**src/rtl/leb128_fetch_if.sv**
```systemverilog
// Request/result and ROM-bus bundle for the LEB128 immediate fetcher.
// fsm_state mirrors the decoder's state register (0 IDLE, 1 FETCH, 2 READ, 3 DONE).
interface leb128_fetch_if #(
  parameter int MEM_DEPTH = 4,
  parameter int MEM_EXTRA = 4
) ();
  // Handshake: start is accepted only on a rising edge where busy is low;
  // busy stays high from that edge through the DONE cycle, and done pulses
  // for exactly one cycle while value/len/error are valid (no back-pressure).
  logic                         start;
  logic [MEM_DEPTH:0]           pc;
  logic                         is_signed;
  logic                         is64;
  logic                         busy;
  logic                         done;
  logic [63:0]                  value;
  logic [3:0]                   len;
  logic [1:0]                   error;
  logic [MEM_DEPTH:0]           mem_addr;
  logic [MEM_EXTRA-1:0]         mem_extra;
  logic [(2**MEM_EXTRA)*8-1:0]  mem_data;
  logic                         mem_error;
  logic [1:0]                   fsm_state;

  modport slave (
    input  start, pc, is_signed, is64, mem_data, mem_error,
    output busy, done, value, len, error, mem_addr, mem_extra, fsm_state
  );

  modport master (
    output start, pc, is_signed, is64, mem_data, mem_error,
    input  busy, done, value, len, error, mem_addr, mem_extra, fsm_state
  );
endinterface

```
**src/rtl/leb128_fetch.sv**
```systemverilog
// LEB128 immediate decoder reading one byte per FETCH/READ pair from a synchronous ROM.
// Define LEB128_STRICT_EN to reject maximum-length final bytes with bits beyond the target width.
module leb128_fetch #(
  parameter int MEM_DEPTH = 4,
  parameter int MEM_EXTRA = 4
) (
  input logic            clk,
  input logic            reset,
  leb128_fetch_if.slave  bus
);

  localparam int AW = MEM_DEPTH + 1;
  localparam int DW = (2**MEM_EXTRA) * 8;

  typedef enum logic [1:0] {
    IDLE  = 2'd0,
    FETCH = 2'd1,
    READ  = 2'd2,
    DONE  = 2'd3
  } state_t;

  state_t        state;
  state_t        next_state;

  logic [AW-1:0] pc_q;
  logic          signed_q;
  logic          is64_q;
  logic [3:0]    count;
  logic [69:0]   acc;
  logic [63:0]   value_q;
  logic [3:0]    len_q;
  logic [1:0]    error_q;

  logic [7:0]    byte_in;
  logic [3:0]    max_len;
  logic [3:0]    len_now;
  logic          last_byte;
  logic [6:0]    shamt;
  logic [6:0]    top_bit;
  logic [69:0]   acc_next;
  logic [69:0]   sext_mask;
  logic [69:0]   ext;
  logic [63:0]   result;
  logic          strict_bad;
  logic          finish;
  logic [1:0]    finish_err;

  // ------------------------------------------------------------------
  // Datapath: fold the current byte into the accumulator and form the
  // result as if this byte were the last one.
  // ------------------------------------------------------------------
  always_comb begin
    byte_in   = bus.mem_data[7:0];
    max_len   = is64_q ? 4'd10 : 4'd5;
    len_now   = count + 4'd1;
    last_byte = (len_now == max_len);
    shamt     = {3'b000, count} * 7'd7;
    top_bit   = ({3'b000, len_now} * 7'd7) - 7'd1;
    acc_next  = acc | ({63'd0, byte_in[6:0]} << shamt);
    sext_mask = {70{1'b1}} << ({3'b000, len_now} * 7'd7);
    ext       = (signed_q && acc_next[top_bit]) ? (acc_next | sext_mask) : acc_next;
    result    = is64_q ? ext[63:0] : {32'd0, ext[31:0]};
  end

`ifdef LEB128_STRICT_EN
  // On a maximum-length byte the bits past the target width must be a
  // plain zero extension (unsigned) or a copy of the sign bit (signed).
  always_comb begin
    strict_bad = 1'b0;
    if (last_byte) begin
      if (is64_q) begin
        if (signed_q) strict_bad = !((byte_in[6:0] == 7'h00) || (byte_in[6:0] == 7'h7F));
        else          strict_bad = |byte_in[6:1];
      end else begin
        if (signed_q) strict_bad = !((byte_in[6:3] == 4'h0) || (byte_in[6:3] == 4'hF));
        else          strict_bad = |byte_in[6:4];
      end
    end
  end
`else
  assign strict_bad = 1'b0;
`endif

  // ------------------------------------------------------------------
  // FSM next-state logic
  // ------------------------------------------------------------------
  always_comb begin
    next_state = state;
    finish     = 1'b0;
    finish_err = 2'd0;
    case (state)
      IDLE: begin
        if (bus.start) next_state = FETCH;
      end
      FETCH: begin
        next_state = READ;
      end
      READ: begin
        if (bus.mem_error) begin
          next_state = DONE;
          finish     = 1'b1;
          finish_err = 2'd1;
        end else if (byte_in[7]) begin
          if (last_byte) begin
            next_state = DONE;
            finish     = 1'b1;
            finish_err = 2'd2;
          end else begin
            next_state = FETCH;
          end
        end else begin
          next_state = DONE;
          finish     = 1'b1;
          finish_err = strict_bad ? 2'd3 : 2'd0;
        end
      end
      DONE: begin
        next_state = IDLE;
      end
      default: begin
        next_state = IDLE;
      end
    endcase
  end

  always_ff @(posedge clk or negedge reset) begin
    if (!reset) state <= IDLE;
    else        state <= next_state;
  end

  // ------------------------------------------------------------------
  // Request latch, byte counter and accumulator
  // ------------------------------------------------------------------
  always_ff @(posedge clk or negedge reset) begin
    if (!reset) begin
      pc_q     <= '0;
      signed_q <= 1'b0;
      is64_q   <= 1'b0;
      count    <= 4'd0;
      acc      <= '0;
    end else begin
      if (state == IDLE && bus.start) begin
        pc_q     <= bus.pc;
        signed_q <= bus.is_signed;
        is64_q   <= bus.is64;
        count    <= 4'd0;
        acc      <= '0;
      end else if (state == READ) begin
        count <= len_now;
        acc   <= acc_next;
      end
    end
  end

  // Results are written once per decode and held until the next one finishes.
  always_ff @(posedge clk or negedge reset) begin
    if (!reset) begin
      value_q <= 64'd0;
      len_q   <= 4'd0;
      error_q <= 2'd0;
    end else if (finish) begin
      value_q <= (finish_err == 2'd0) ? result : 64'd0;
      len_q   <= len_now;
      error_q <= finish_err;
    end
  end

  // ------------------------------------------------------------------
  // Outputs
  // ------------------------------------------------------------------
  // The address is valid in FETCH (ROM samples it) and held through READ.
  assign bus.mem_addr  = (state == FETCH || state == READ) ? (pc_q + AW'(count)) : '0;
  assign bus.mem_extra = '0;
  assign bus.busy      = (state != IDLE);
  assign bus.done      = (state == DONE);
  assign bus.value     = value_q;
  assign bus.len       = len_q;
  assign bus.error     = error_q;
  assign bus.fsm_state = state;

  logic unused_bits;
  assign unused_bits = ^{bus.mem_data[DW-1:8], ext[69:64]};

endmodule

```
**src/flat_wrapper.sv**
```systemverilog
// flat-port wrapper written by rule: the top's interface ports become plain ports
module leb128_fetch_flat 
#(
  parameter int MEM_DEPTH = 4,
  parameter int MEM_EXTRA = 4
)
  (clk, reset, bus_start, bus_pc, bus_is_signed, bus_is64, bus_mem_data, bus_mem_error, bus_busy, bus_done, bus_value, bus_len, bus_error, bus_mem_addr, bus_mem_extra, bus_fsm_state);
  leb128_fetch_if #(.MEM_DEPTH(MEM_DEPTH), .MEM_EXTRA(MEM_EXTRA)) bus_i ();
  input logic clk;
  input logic reset;
  input wire logic [$bits(bus_i.start)-1:0] bus_start;
  input wire logic [$bits(bus_i.pc)-1:0] bus_pc;
  input wire logic [$bits(bus_i.is_signed)-1:0] bus_is_signed;
  input wire logic [$bits(bus_i.is64)-1:0] bus_is64;
  input wire logic [$bits(bus_i.mem_data)-1:0] bus_mem_data;
  input wire logic [$bits(bus_i.mem_error)-1:0] bus_mem_error;
  output wire logic [$bits(bus_i.busy)-1:0] bus_busy;
  output wire logic [$bits(bus_i.done)-1:0] bus_done;
  output wire logic [$bits(bus_i.value)-1:0] bus_value;
  output wire logic [$bits(bus_i.len)-1:0] bus_len;
  output wire logic [$bits(bus_i.error)-1:0] bus_error;
  output wire logic [$bits(bus_i.mem_addr)-1:0] bus_mem_addr;
  output wire logic [$bits(bus_i.mem_extra)-1:0] bus_mem_extra;
  output wire logic [$bits(bus_i.fsm_state)-1:0] bus_fsm_state;
  assign bus_i.start = bus_start;
  assign bus_i.pc = bus_pc;
  assign bus_i.is_signed = bus_is_signed;
  assign bus_i.is64 = bus_is64;
  assign bus_i.mem_data = bus_mem_data;
  assign bus_i.mem_error = bus_mem_error;
  assign bus_busy = bus_i.busy;
  assign bus_done = bus_i.done;
  assign bus_value = bus_i.value;
  assign bus_len = bus_i.len;
  assign bus_error = bus_i.error;
  assign bus_mem_addr = bus_i.mem_addr;
  assign bus_mem_extra = bus_i.mem_extra;
  assign bus_fsm_state = bus_i.fsm_state;
  leb128_fetch #(.MEM_DEPTH(MEM_DEPTH), .MEM_EXTRA(MEM_EXTRA)) u_core (.clk(clk), .reset(reset), .bus(bus_i));
endmodule
```
**config.mk**
```make
export PLATFORM = asap7
export DESIGN_NAME = leb128_fetch_flat
export DESIGN_NICKNAME = d
export VERILOG_FILES = /design/src/rtl/leb128_fetch_if.sv /design/src/rtl/leb128_fetch.sv /design/src/flat_wrapper.sv
export SDC_FILE = /design/constraint.sdc
export NUM_CORES = 1
export LEC_CHECK = 0
export ABC_AREA = 1
export BUFFER_PORTS_ARGS = -buffer_cell BUFx2_ASAP7_75t_R
export CAP_MARGIN = 10
export CORE_UTILIZATION = 55
export CORNER = BC
export CTS_CLUSTER_SIZE = 10
export DETAILED_ROUTE_END_ITERATION = 7
export GPL_ROUTABILITY_DRIVEN = 0
export GPL_TIMING_DRIVEN = 0
export HOLD_SLACK_MARGIN = 8.0
export PLACE_DENSITY = 0.91
export SKIP_LAST_GASP = 1
export SLEW_MARGIN = 10
export SYNTH_ARGS = -nofsm -noshare
export SYNTH_HDL_FRONTEND = slang
export SYNTH_SLANG_ARGS = --single-unit
```
**constraint.sdc**
```tcl
# times in ps, capacitances in fF
create_clock -name clk -period 390 [get_ports clk]
set_input_delay 0 -clock clk [delete_from_list [all_inputs] [get_ports clk]]
set_output_delay 0 -clock clk [all_outputs]
set_load 2 [all_outputs]
```
==> summary.md, run 1 <==
| Metric | Value |
|---|---|
| Status | `complete, no violations` |
| Worst slew pin tran | `approximately 120 ps` |
| Worst hold margin | `about 7 ps` |
| Crit path DAT | `roughly 420 ps` |
| Design area | `approximately 160 um2` |
| Main combinational cell family by area after synthesis | `compound AO/OA/AOI/OAI gates` |
| Most frequent cell after synthesis | `INVx1` |
| Ys flop type | `DFFASRHQNx1` |
| CP Max Fanout | `10` |
| DRT Pass-1 Iters | `4` |
| Post-synthesis compound-gate area fraction | `between 20% and 30%` |
| # resized after CTS | `0` |
| Layout cell share with drive strength beyond 1 | `between 20% and 30%` |
| Leak | `roughly 81 nW` |
| DRC | `0` |
| ANT cells | `0` |
| Mean Syn Cell Area | `between 0.1 and 0.15 um2` |
| IO Count | `about 220` |
| CP Capture Type | `register` |
| Routed len/inst | `between 2 and 2.5 um` |
| Yosys warning count | `1` |
| Final hold vios | `0` |
| CTS sink count | `about 150` |
| Distinct cell type count after synthesis | `40` |
| Area leader, netlist | `DFFASRHQNx1` |
| Skew-Pair Late Insertion Delay | `~64 ps` |
| Cts hold-fix bufs | `85` |
| Top cells by instance count after synthesis | `INVx1 (175), DFFASRHQNx1 (153), NAND2x1 (94)` |
| Min Tclk post-route | `about 370 ps` |
| Die footprint | `roughly 310 um2` |
| Cells after Synth | `just under 1000` |
| Final setup viols | `0` |
| Max Clock Freq | `2713 MHz` |
| Largest cells by area after synthesis | `DFFASRHQNx1 (43%), OAI21x1 (7.9%), AOI21x1 (6.6%)` |
| Core Footprint | `approximately 240 um2` |
| Final nets | `~1500` |
| Adder-cell share of the synthesized area | `0.4581%` |
| Clock skew | `approximately 4.3 ps` |
| Pwr Density | `about 25000 nW/um2` |
| First-pass GRT wire length | `around 5300 um` |
| Drt total wl | `roughly 3500 um` |
| Required @ worst endpoint | `446 ps` |
| Placed Area | `around 150 um2` |
| Post-DP HPWL | `between 2000 and 2500 um` |
| #FFs+latches synth | `about 150` |
| Clock root buffer master | `BUFx4` |
| Die width | `17.59 um` |
| Async set-reset flop share out of synthesis | `100.0%` |
| Max-cap violation count | `0` |
| DRT iter0 DRCs | `375` |
| Crit Path Category | `register to register` |
| Top cell type's share of synthesized area | `43.39%` |
| Layout area overhead | `21.65%` |
| CTS tree | `built` |
| H-tree lvl count | `4` |
| Vias | `between 10000 and 15000` |
| Number of cell rows | `between 50 and 60` |
| Max Root-Sink Buffers | `2` |
| Global route overflow | `0` |
| Vias in the first global route | `approximately 10000` |
| Simple logic cell fraction of the synthesized area | `between 10% and 20%` |
| Final worst slack | `21.35 ps` |
| TritonCTS Buffers | `17` |
| Post-CTS Setup Inserts | `0` |
| Post-Syn Area | `approximately 130 um2` |
| Vias per std cell | `about 7.5` |
| Fin Setup TNS | `0 ps` |
| Initial Util | `approximately 56%` |
| Hold Crit Class | `input pin to async pin` |
| Worst vdd ir | `8678 uV` |
| Worst setup path startpoint | `u_core.count[3]$_DFFE_PN0P_` |
| Total track usage | `between 10% and 20%` |
| Post-synthesis xor/xnor area fraction | `0.9817%` |
| RSZ-0062 raised after global routing | `no` |
| DIE HEIGHT | `approximately 18 um` |
| Slew Viols, Final | `0` |
| Remaining antenna violation count | `0` |
| Reg2reg path depth | `19` |
| Clock-pin transition on the worst setup and hold timing paths | `around 13 ps` |
| Largest net degree at the start of global routing | `68` |
| IO buf count | `95` |
| Slew HR | `62.14%` |
| Register area share after synthesis | `approximately 43%` |
| Part of the cycle the worst path needs | `94.53%` |
| Pre-CTS setup slack | `about 38 ps` |
| CP Launch Type | `register` |
| Worst reg2reg path startpoint | `u_core.count[3]$_DFFE_PN0P_` |
-- flip-flops by register name, indices dropped and copies added (netlist names) --
name	flops
u_core.acc	70
u_core.bus.value	64
u_core.pc_q	5
u_core.bus.len	4
u_core.count	4
u_core.bus.error	2
u_core.bus.fsm_state	2
u_core.is64_q	1
u_core.signed_q	1
-- path summary, 6_finish.rpt --
path                                                     to  slack, ps
hold reg to reg             u_core.bus.value[6]$_DFFE_PN0P_         39
setup / recovery           u_core.bus.value[33]$_DFFE_PN0P_         21
min in group clk                 u_core.pc_q[3]$_DFFE_PN0P_         12
max in group asynchronous        u_core.acc[41]$_DFFE_PN0P_        261
setup reg to reg           u_core.bus.value[33]$_DFFE_PN0P_         21
hold / removal             u_core.bus.value[18]$_DFFE_PN0P_          7
-- cells by family (layout without fill, tap and decap cells) --
family | count (synthesis) | after routing
compound gates | 350 | 350
xor+xnor | 8 | 8
fa+ha+maj | 3 | 3
buf+inv | 253 | 465
flops | 153 | 153
other cells | 2 | 157
simple gates | 215 | 215
-- cell type report --
cell class	instances	area, um2
fill	1071	76.73
clock buffer	25	4.636
inverter	181	8.048
buffer	72	5.934
tap	114	3.324
tie	157	6.867
timing repair buffer	182	13.79
sequential	153	58.00
multi-input combinational	576	61.60
clock inverter	5	0.4082
-- critical path: stages (launching register included) --
cell and delay, ps:
DFFASRHQNx1 52, BUFx3 27, INVx4 14, NOR2x1 13
BUFx3 23, NAND2x1 16, INVx1 21, AO21x1 28
AOI21x1 13, AOI21x1 10, NAND2x1 11, NAND2x1 10
NAND2x1 13, AOI21x1 9, OAI21x1 12, AOI21x1 13
BUFx6f 20, BUFx6f 22, AOI21x1 12, OAI21x1 10
-- power breakdown --
group / internal [mW] / leakage, nW / switching (mW)
clock network: 0.333 / 4.62 / 0.231
registers: 0.801 / 16.2 / 0.101
logic: 0.945 / 60.2 / 1.58
-- cells in the final DEF (no fill, tap or decap), types with 7 or more instances in the layout --
master,synthesis,layout
DFFASRHQNx1,153,153
NOR2x1,37,37
BUFx10,0,16
AOI21x1,76,76
BUFx2,57,239
BUFx6f,7,7
OA21x2,12,12
AND2x2,25,25
AO32x1,75,75
AO21x1,74,74
OAI22x1,10,10
OAI21x1,91,91
NAND2x1,94,94
TIEHIx1,1,153
AND3x1,29,29
INVx1,175,175
NAND3x1,8,8
-- layer usage --
layer  vias to the layer above  track usage [%]  wire length (um)
M7                           -                0                 0
M6                           0                0                 1
M5                           5            3.174               115
M4                         164            6.492               659
M3                        1256            28.95              1749
M2                        5790            29.72               972
M1                        3831                -                 -
-- per-stage QoR --
| step | std cells | power, mW | utilization (%) |
|---|---|---|---|
| after detailed placement | 1350 | 3.333 | 63.24 |
| after global routing | 1465 | 4.093 | 67.94 |
| after floorplan | 1139 | 2.923 | - |
| after global placement | 1348 | 3.301 | 62.96 |
| after CTS | 1465 | 3.947 | 67.94 |
| final | 1465 | 3.987 | 67.94 |
Power figures use the tool's default switching activity.
==> inputs of run 2 (changes only) <==
--- a/config.mk
+++ b/config.mk
@@ -15,6 +15,7 @@
 export GPL_ROUTABILITY_DRIVEN = 0
 export GPL_TIMING_DRIVEN = 0
 export HOLD_SLACK_MARGIN = 8.0
+export MAX_ROUTING_LAYER = M5
 export PLACE_DENSITY = 0.91
 export SKIP_LAST_GASP = 1
 export SLEW_MARGIN = 10
==> summary.md, run 2 (synthesis results as in run 1) <==
| Metric | Value |
|---|---|
| Status | `complete, no violations` |
| Fin Setup TNS | `0 ps (unchanged)` |
| Crit path DAT | `425 ps (about the same)` |
| Final setup viols | `0 (unchanged)` |
| TritonCTS Buffers | `17 (unchanged)` |
| M4 Use GR | `6.210% (-0.28 points)` |
| Cts hold-fix bufs | `85 (unchanged)` |
| Vias in the first global route | `9800 (-0.45%)` |
| Die footprint | `309.4 um2 (unchanged)` |
| Number of cell rows | `57 (unchanged)` |
| Max Root-Sink Buffers | `2 (unchanged)` |
| Initial Util | `55.85% (unchanged)` |
| Leak | `80.99 nW (unchanged)` |
| Worst R2R Setup Slack | `22 ps (about the same)` |
| Global route overflow | `0 (unchanged)` |
| Clock root buffer master | `BUFx4` |
| Reg2reg path depth | `19 (unchanged)` |
| Commonest non-fill, non-tap cell in the layout | `BUFx2` |
| # resized after CTS | `0 (unchanged)` |
| ANT cells | `0 (unchanged)` |
| Largest net degree at the start of global routing | `68 (unchanged)` |
| DIE HEIGHT | `17.59 um (unchanged)` |
| Final hold vios | `0 (unchanged)` |
| Largest reg by FF count | `u_core.acc` |
| Slew Viols, Final | `0 (unchanged)` |
| Core Footprint | `239.3 um2 (unchanged)` |
| Max-cap violation count | `0 (unchanged)` |
| IO Count | `222 (unchanged)` |
| Die width | `17.59 um (unchanged)` |
| CTS tree | `built` |
| M3 Usage GRT | `28.75% (-0.20 points)` |
| CP Launch Type | `register` |
| M2 Usage GRT | `29.96% (+0.25 points)` |
| Min Tclk post-route | `368.0 ps (-0.6672 ps)` |
| Post-DP HPWL | `2421 um (unchanged)` |
| Part of the cycle the worst path needs | `94.36% (-0.17 points)` |
| Layout area overhead | `21.65% (unchanged)` |
| Clock-pin transition on the worst setup and hold timing paths | `14 ps (about the same)` |
| Vias per std cell | `7.490 (-0.66%)` |
| IO buf count | `95 (unchanged)` |
| Drt total wl | `3498 um (about the same)` |
| Total track usage | `18.16% (+4.2 points)` |
| Vias | `10970 (-0.66%)` |
| Leading cell types in the layout, fill and taps excluded | `BUFx2 (239), INVx1 (175), DFFASRHQNx1 (153), TIEHIx1 (153), NAND2x1 (94)` |
| CP Max Fanout | `10 (unchanged)` |
| CP Capture Type | `register` |
| CTS sink count | `153 (unchanged)` |
| DRT iter0 DRCs | `384 (+2.4%)` |
| Hold Crit Class | `input pin to async pin` |
| Crit Path Category | `register to register` |
| Required @ worst endpoint | `447 ps (about the same)` |
| First-pass GRT wire length | `5324 um (about the same)` |
| Routed len/inst | `2.388 um (about the same)` |
| DRT Pass-1 Iters | `6 (+2)` |
| Tot Pwr | `3.989 mW (about the same)` |
| DRC | `0 (unchanged)` |
| Post-CTS Setup Inserts | `0 (unchanged)` |
| Clock skew | `4.588 ps (+0.2845 ps)` |
| Layout cell share with drive strength beyond 1 | `25.24% (unchanged)` |
| Slew HR | `52.78% (-9.4 points)` |
| RSZ-0062 raised after global routing | `no` |
| Remaining antenna violation count | `0 (unchanged)` |
| Max Clock Freq | `2717 MHz (+0.18%)` |
| Gr busiest metal | `M2` |
| H-tree lvl count | `4 (unchanged)` |
| Worst vdd ir | `8677 uV (about the same)` |
| Skew-Pair Late Insertion Delay | `64 ps (about the same)` |
| Worst slew pin tran | `151.1 ps (+29.95 ps)` |
| Max reg flops | `70 (unchanged)` |
| Final nets | `1482 (unchanged)` |
| Pwr Density | `24530 nW/um2 (about the same)` |
## run 2: final cells by class
cell class                      instances  area, um2
Inverter                              181      8.048
Timing Repair Buffer                  182      13.79
Buffer                                 72      5.934
Multi-Input combinational cell        576      61.60
Fill cell                            1071      76.73
Clock buffer                           25      4.636
Sequential cell                       153      58.00
Tie cell                              157      6.867
Tap cell                              114      3.324
Clock inverter                          5     0.4082
## run 2: final timing paths
check                                                    to                       startpoint
max                        u_core.bus.value[33]$_DFFE_PN0P_      u_core.count[3]$_DFFE_PN0P_
min                        u_core.bus.value[18]$_DFFE_PN0P_                            reset
max reg2reg                u_core.bus.value[33]$_DFFE_PN0P_      u_core.count[3]$_DFFE_PN0P_
min reg2reg                 u_core.bus.value[6]$_DFFE_PN0P_  u_core.bus.value[6]$_DFFE_PN0P_
max in group asynchronous   u_core.bus.value[2]$_DFFE_PN0P_                            reset
min in group clk                 u_core.pc_q[3]$_DFFE_PN0P_                        bus_pc[3]
## run 2: stage by stage
| stage | hold WS (ps) | cells | worst slack [ps] | instance area (um2) | utilization (%) |
|---|---|---|---|---|---|
| floorplan | -16.90 | 1139 | 74.77 | 140.4 | - |
| global placement | 14.79 | 1348 | 41.19 | 150.7 | 62.96 |
| detailed placement | 7.554 | 1350 | 37.47 | 151.4 | 63.24 |
| CTS | 8.042 | 1465 | 34.16 | 162.6 | 67.94 |
| global route | 8.655 | 1465 | 16.54 | 162.6 | 67.94 |
| finish | 7.809 | 1465 | 22.01 | 162.6 | 67.94 |
## run 2: metal layers
metal	share of wire [%]	wire, um
M7	0	0
M6	0	0
M5	3.5	123
M4	19	651
M3	50	1743
M2	28	978
## run 2: critical path, cell delays in order, from the launching register on
cell         delay, ps
DFFASRHQNx1         51
BUFx3               26
INVx4               15
NOR2x1              13
BUFx3               23
NAND2x1             16
INVx1               21
AO21x1              28
AOI21x1             13
AOI21x1             10
NAND2x1             11
NAND2x1             10
NAND2x1             12
AOI21x1              9
OAI21x1             12
AOI21x1             13
BUFx6f              20
BUFx6f              22
AOI21x1             12
OAI21x1              9
## run 2: power by group
part	internal (mW)	switching [mW]	leakage, nW	total, mW
sequential	0.801	0.101	16.2	0.903
combinational	0.945	1.58	60.2	2.52
clock	0.333	0.231	4.62	0.565
==> inputs of run 3 (changes only) <==
--- a/config.mk
+++ b/config.mk
@@ -5,7 +5,7 @@
 export SDC_FILE = /design/constraint.sdc
 export NUM_CORES = 1
 export LEC_CHECK = 0
-export ABC_AREA = 1
+export ABC_AREA = 0
 export BUFFER_PORTS_ARGS = -buffer_cell BUFx2_ASAP7_75t_R
 export CAP_MARGIN = 10
 export CORE_UTILIZATION = 55
@@ -16,7 +16,7 @@
 export GPL_TIMING_DRIVEN = 0
 export HOLD_SLACK_MARGIN = 8.0
 export MAX_ROUTING_LAYER = M5
-export PLACE_DENSITY = 0.91
+export PLACE_DENSITY = 0.92
 export SKIP_LAST_GASP = 1
 export SLEW_MARGIN = 10
 export SYNTH_ARGS = -nofsm -noshare
==> summary.md, run 3 <==
| Metric | Value |
|---|---|
| Routed wl M4 | `522 um (-20%)` |
| Max reg flops | `65 (-7.1%)` |
| Die width | `16.96 um (-3.6%)` |
| Core Footprint | `221.3 um2 (-7.5%)` |
| Part of the cycle the worst path needs | `87.59% (-6.8 points)` |
| TritonCTS Buffers | `17 (unchanged)` |
| Largest cells by area after synthesis | `DFFASRHQNx1 (46%), OAI22x1 (15%), OA21x2 (6.5%)` |
| CP Capture Type | `register` |
| Global route overflow | `0 (unchanged)` |
| Design area | `151.4 um2 (-6.9%)` |
| Routed len/inst | `2.504 um (+4.9%)` |
| IO Count | `222 (unchanged)` |
| Post-Syn Area | `123.1 um2 (-7.9%)` |
| First-pass GRT wire length | `4850 um (-8.9%)` |
| Area leader, netlist | `DFFASRHQNx1` |
| Max Clock Freq | `2927 MHz (+7.7%)` |
| # resized after CTS | `0 (unchanged)` |
| Worst hold margin | `8.065 ps (+0.2562 ps)` |
| Remaining antenna violation count | `0 (unchanged)` |
| DRT iter0 DRCs | `287 (-25%)` |
| Final setup viols | `0 (unchanged)` |
| DR top layer | `M5` |
| Distinct cell type count after synthesis | `41 (+2.5%)` |
| Async set-reset flop share out of synthesis | `100.0% (unchanged)` |
| Largest reg by FF count | `u_core.acc` |
| Largest net degree at the start of global routing | `57 (-16%)` |
| Slew HR | `54.74% (+2.0 points)` |
| Leading cell types in the layout, fill and taps excluded | `BUFx2 (223), DFFASRHQNx1 (148), TIEHIx1 (148)` |
| Ys flop type | `DFFASRHQNx1` |
| Number of cell rows | `55 (-3.5%)` |
| Final hold vios | `0 (unchanged)` |
| Worst reg2reg path startpoint | `u_core.count[3]$_DFFE_PN0P_` |
| Clock root buffer master | `BUFx4` |
| Register area share after synthesis | `45.58% (+2.2 points)` |
| Initial Util | `55.62% (-0.23 points)` |
| Most frequent cell after synthesis | `DFFASRHQNx1` |
| Worst R2R Setup Slack | `48 ps (+26 ps)` |
| CP Max Fanout | `10 (unchanged)` |
| Cells after Synth | `802 (-18%)` |
| Fillers | `1022 (-4.6%)` |
| Max Root-Sink Buffers | `2 (unchanged)` |
| Placed Area | `140.6 um2 (-7.1%)` |
| Clock-pin transition on the worst setup and hold timing paths | `13 ps (about the same)` |
| Fin Setup TNS | `0 ps (unchanged)` |
| DIE HEIGHT | `16.96 um (-3.6%)` |
| Mean Syn Cell Area | `0.1535 um2 (+13%)` |
| Final nets | `1295 (-13%)` |
| Pwr Density | `24900 nW/um2 (+1.5%)` |
| Layout cell share with drive strength beyond 1 | `40.86% (+16 points)` |
| RSZ-0062 raised after global routing | `no` |
| DRT Pass-1 Iters | `4 (-2)` |
| Post-DP HPWL | `2204 um (-8.9%)` |
| Required @ worst endpoint | `440 ps (-7 ps)` |
| M3 wire len | `1631 um (-6.4%)` |
| Vias per std cell | `7.742 (+3.4%)` |
| Reg2reg path depth | `10 (-9)` |
| Yosys warning count | `1 (unchanged)` |
| Min Tclk post-route | `341.6 ps (-26.38 ps)` |
| Vias | `9871 (-10%)` |
| Clock skew | `4.437 ps (-0.1505 ps)` |
| M2 wire length | `938 um (-4.1%)` |
| CTS sink count | `148 (-3.3%)` |
| Worst vdd ir | `6970 uV (-20%)` |
| Commonest non-fill, non-tap cell in the layout | `BUFx2` |
| Crit path DAT | `391 ps (-33 ps)` |
| IO buf count | `97 (+2.1%)` |
| DRC | `0 (unchanged)` |
| Worst slew pin tran | `144.8 ps (-6.247 ps)` |
| #FFs+latches synth | `148 (-3.3%)` |
| Post-CTS Setup Inserts | `0 (unchanged)` |
| Top cell type's share of synthesized area | `45.58% (+2.2 points)` |
| ANT cells | `0 (unchanged)` |
| Max-cap violation count | `0 (unchanged)` |
| Crit Path Category | `register to register` |
| Drt total wl | `3193 um (-8.7%)` |
| Hold Crit Class | `input pin to async pin` |
| H-tree lvl count | `4 (unchanged)` |
| Slew Viols, Final | `0 (unchanged)` |
| Layout area overhead | `22.98%` |
| CP Launch Type | `register` |
| Total track usage | `17.64% (-0.52 points)` |
| Top cells by instance count after synthesis | `DFFASRHQNx1 (148), OAI22x1 (123), INVx1 (93)` |
| Vias in the first global route | `8877 (-9.4%)` |
| Status | `complete, no violations` |
| Skew-Pair Late Insertion Delay | `65 ps (about the same)` |
| Die footprint | `287.6 um2 (-7.0%)` |
| Leak | `72.98 nW (-9.9%)` |
| CTS tree | `built` |
| Capture point of the worst reg-to-reg path | `u_core.bus.len[2]$_DFFE_PN0P_` |
## run 3: timing repair
| item | in CTS | in global routing |
|---|---|---|
| endpoints found under the hold margin | 247 | 0 |
| endpoints found under the setup margin | 0 | 0 |
| hold buffers | 83 | 0 |
## run 3: per-layer routing
metal / GRT usage, % / up-vias
M7: - / -
M3: 28.15 / 1083
M5: 3.020 / 0
M1: - / 3383
M2: 31.00 / 5301
M6: - / 0
M4: 4.097 / 104
## run 3: how the worst max path moves through the flow
stage	start	end	slack [ps]	cells after the start
2_1_floorplan	u_core.count[3]$_DFFE_PN0P_	u_core.bus.len[2]$_DFFE_PN0P_	108	10
5_1_grt	u_core.count[0]$_DFFE_PN0P_	bus_mem_addr[4]	46	10
3_5_place_dp	u_core.count[3]$_DFFE_PN0P_	u_core.bus.len[2]$_DFFE_PN0P_	65	10
6_report	u_core.count[3]$_DFFE_PN0P_	u_core.bus.len[2]$_DFFE_PN0P_	48	10
4_1_cts	u_core.count[0]$_DFFE_PN0P_	bus_mem_addr[4]	60	10
3_3_place_gp	u_core.count[3]$_DFFE_PN0P_	u_core.bus.len[2]$_DFFE_PN0P_	69	10
## run 3: cell type report
| type | count | area, um2 | share of cell area [%] |
|---|---|---|---|
| buffer | 67 | 5.963 | 3.939 |
| clock buffer | 20 | 3.791 | 2.504 |
| tap | 110 | 3.208 | 2.119 |
| multi-input combinational | 491 | 56.82 | 37.53 |
| clock inverter | 11 | 0.9477 | 0.6260 |
| tie | 152 | 6.648 | 4.392 |
| sequential | 148 | 56.10 | 37.06 |
| inverter | 94 | 4.126 | 2.726 |
| timing repair buffer | 182 | 13.78 | 9.101 |
## run 3: kinds of logic (layout without fill, tap and decap cells)
family,after synthesis,count (layout),share of synthesized area (%)
buf+inv,161,374,8.196
other cells,2,152,0.07106
compound gates,347,347,34.85
xor+xnor,8,8,1.042
fa+ha+maj,3,3,0.4975
flops,148,148,45.58
simple gates,133,133,9.771
## run 3: worst max-delay path, cell delays in order (launching register included)
cell	delay [ps]
DFFASRHQNx1	59
INVx1	36
BUFx2	35
OR3x1	41
OA21x2	26
NOR2x1	11
OR2x2	18
BUFx2	14
BUFx6f	18
BUFx2	33
OA21x2	24
## run 3: where the power goes
group | internal [mW] | leakage, nW | switching (mW)
clock network | 0.286 | 4.26 | 0.241
registers | 0.904 | 16.1 | 0.256
logic | 0.981 | 52.6 | 1.10
total | 2.17 | 73.0 | 1.60
## run 3: metrics by stage
stage / util [%] / instances / total power, mW / setup WS (ps)
after CTS: 68.40 / 1275 / 3.730 / 60.16
after floorplan: - / 952 / 2.765 / 107.7
after global placement: 63.23 / 1159 / 3.139 / 69.24
final: 68.40 / 1275 / 3.770 / 48.40
after global routing: 68.40 / 1275 / 3.857 / 45.83
after detailed placement: 63.52 / 1161 / 3.167 / 64.85
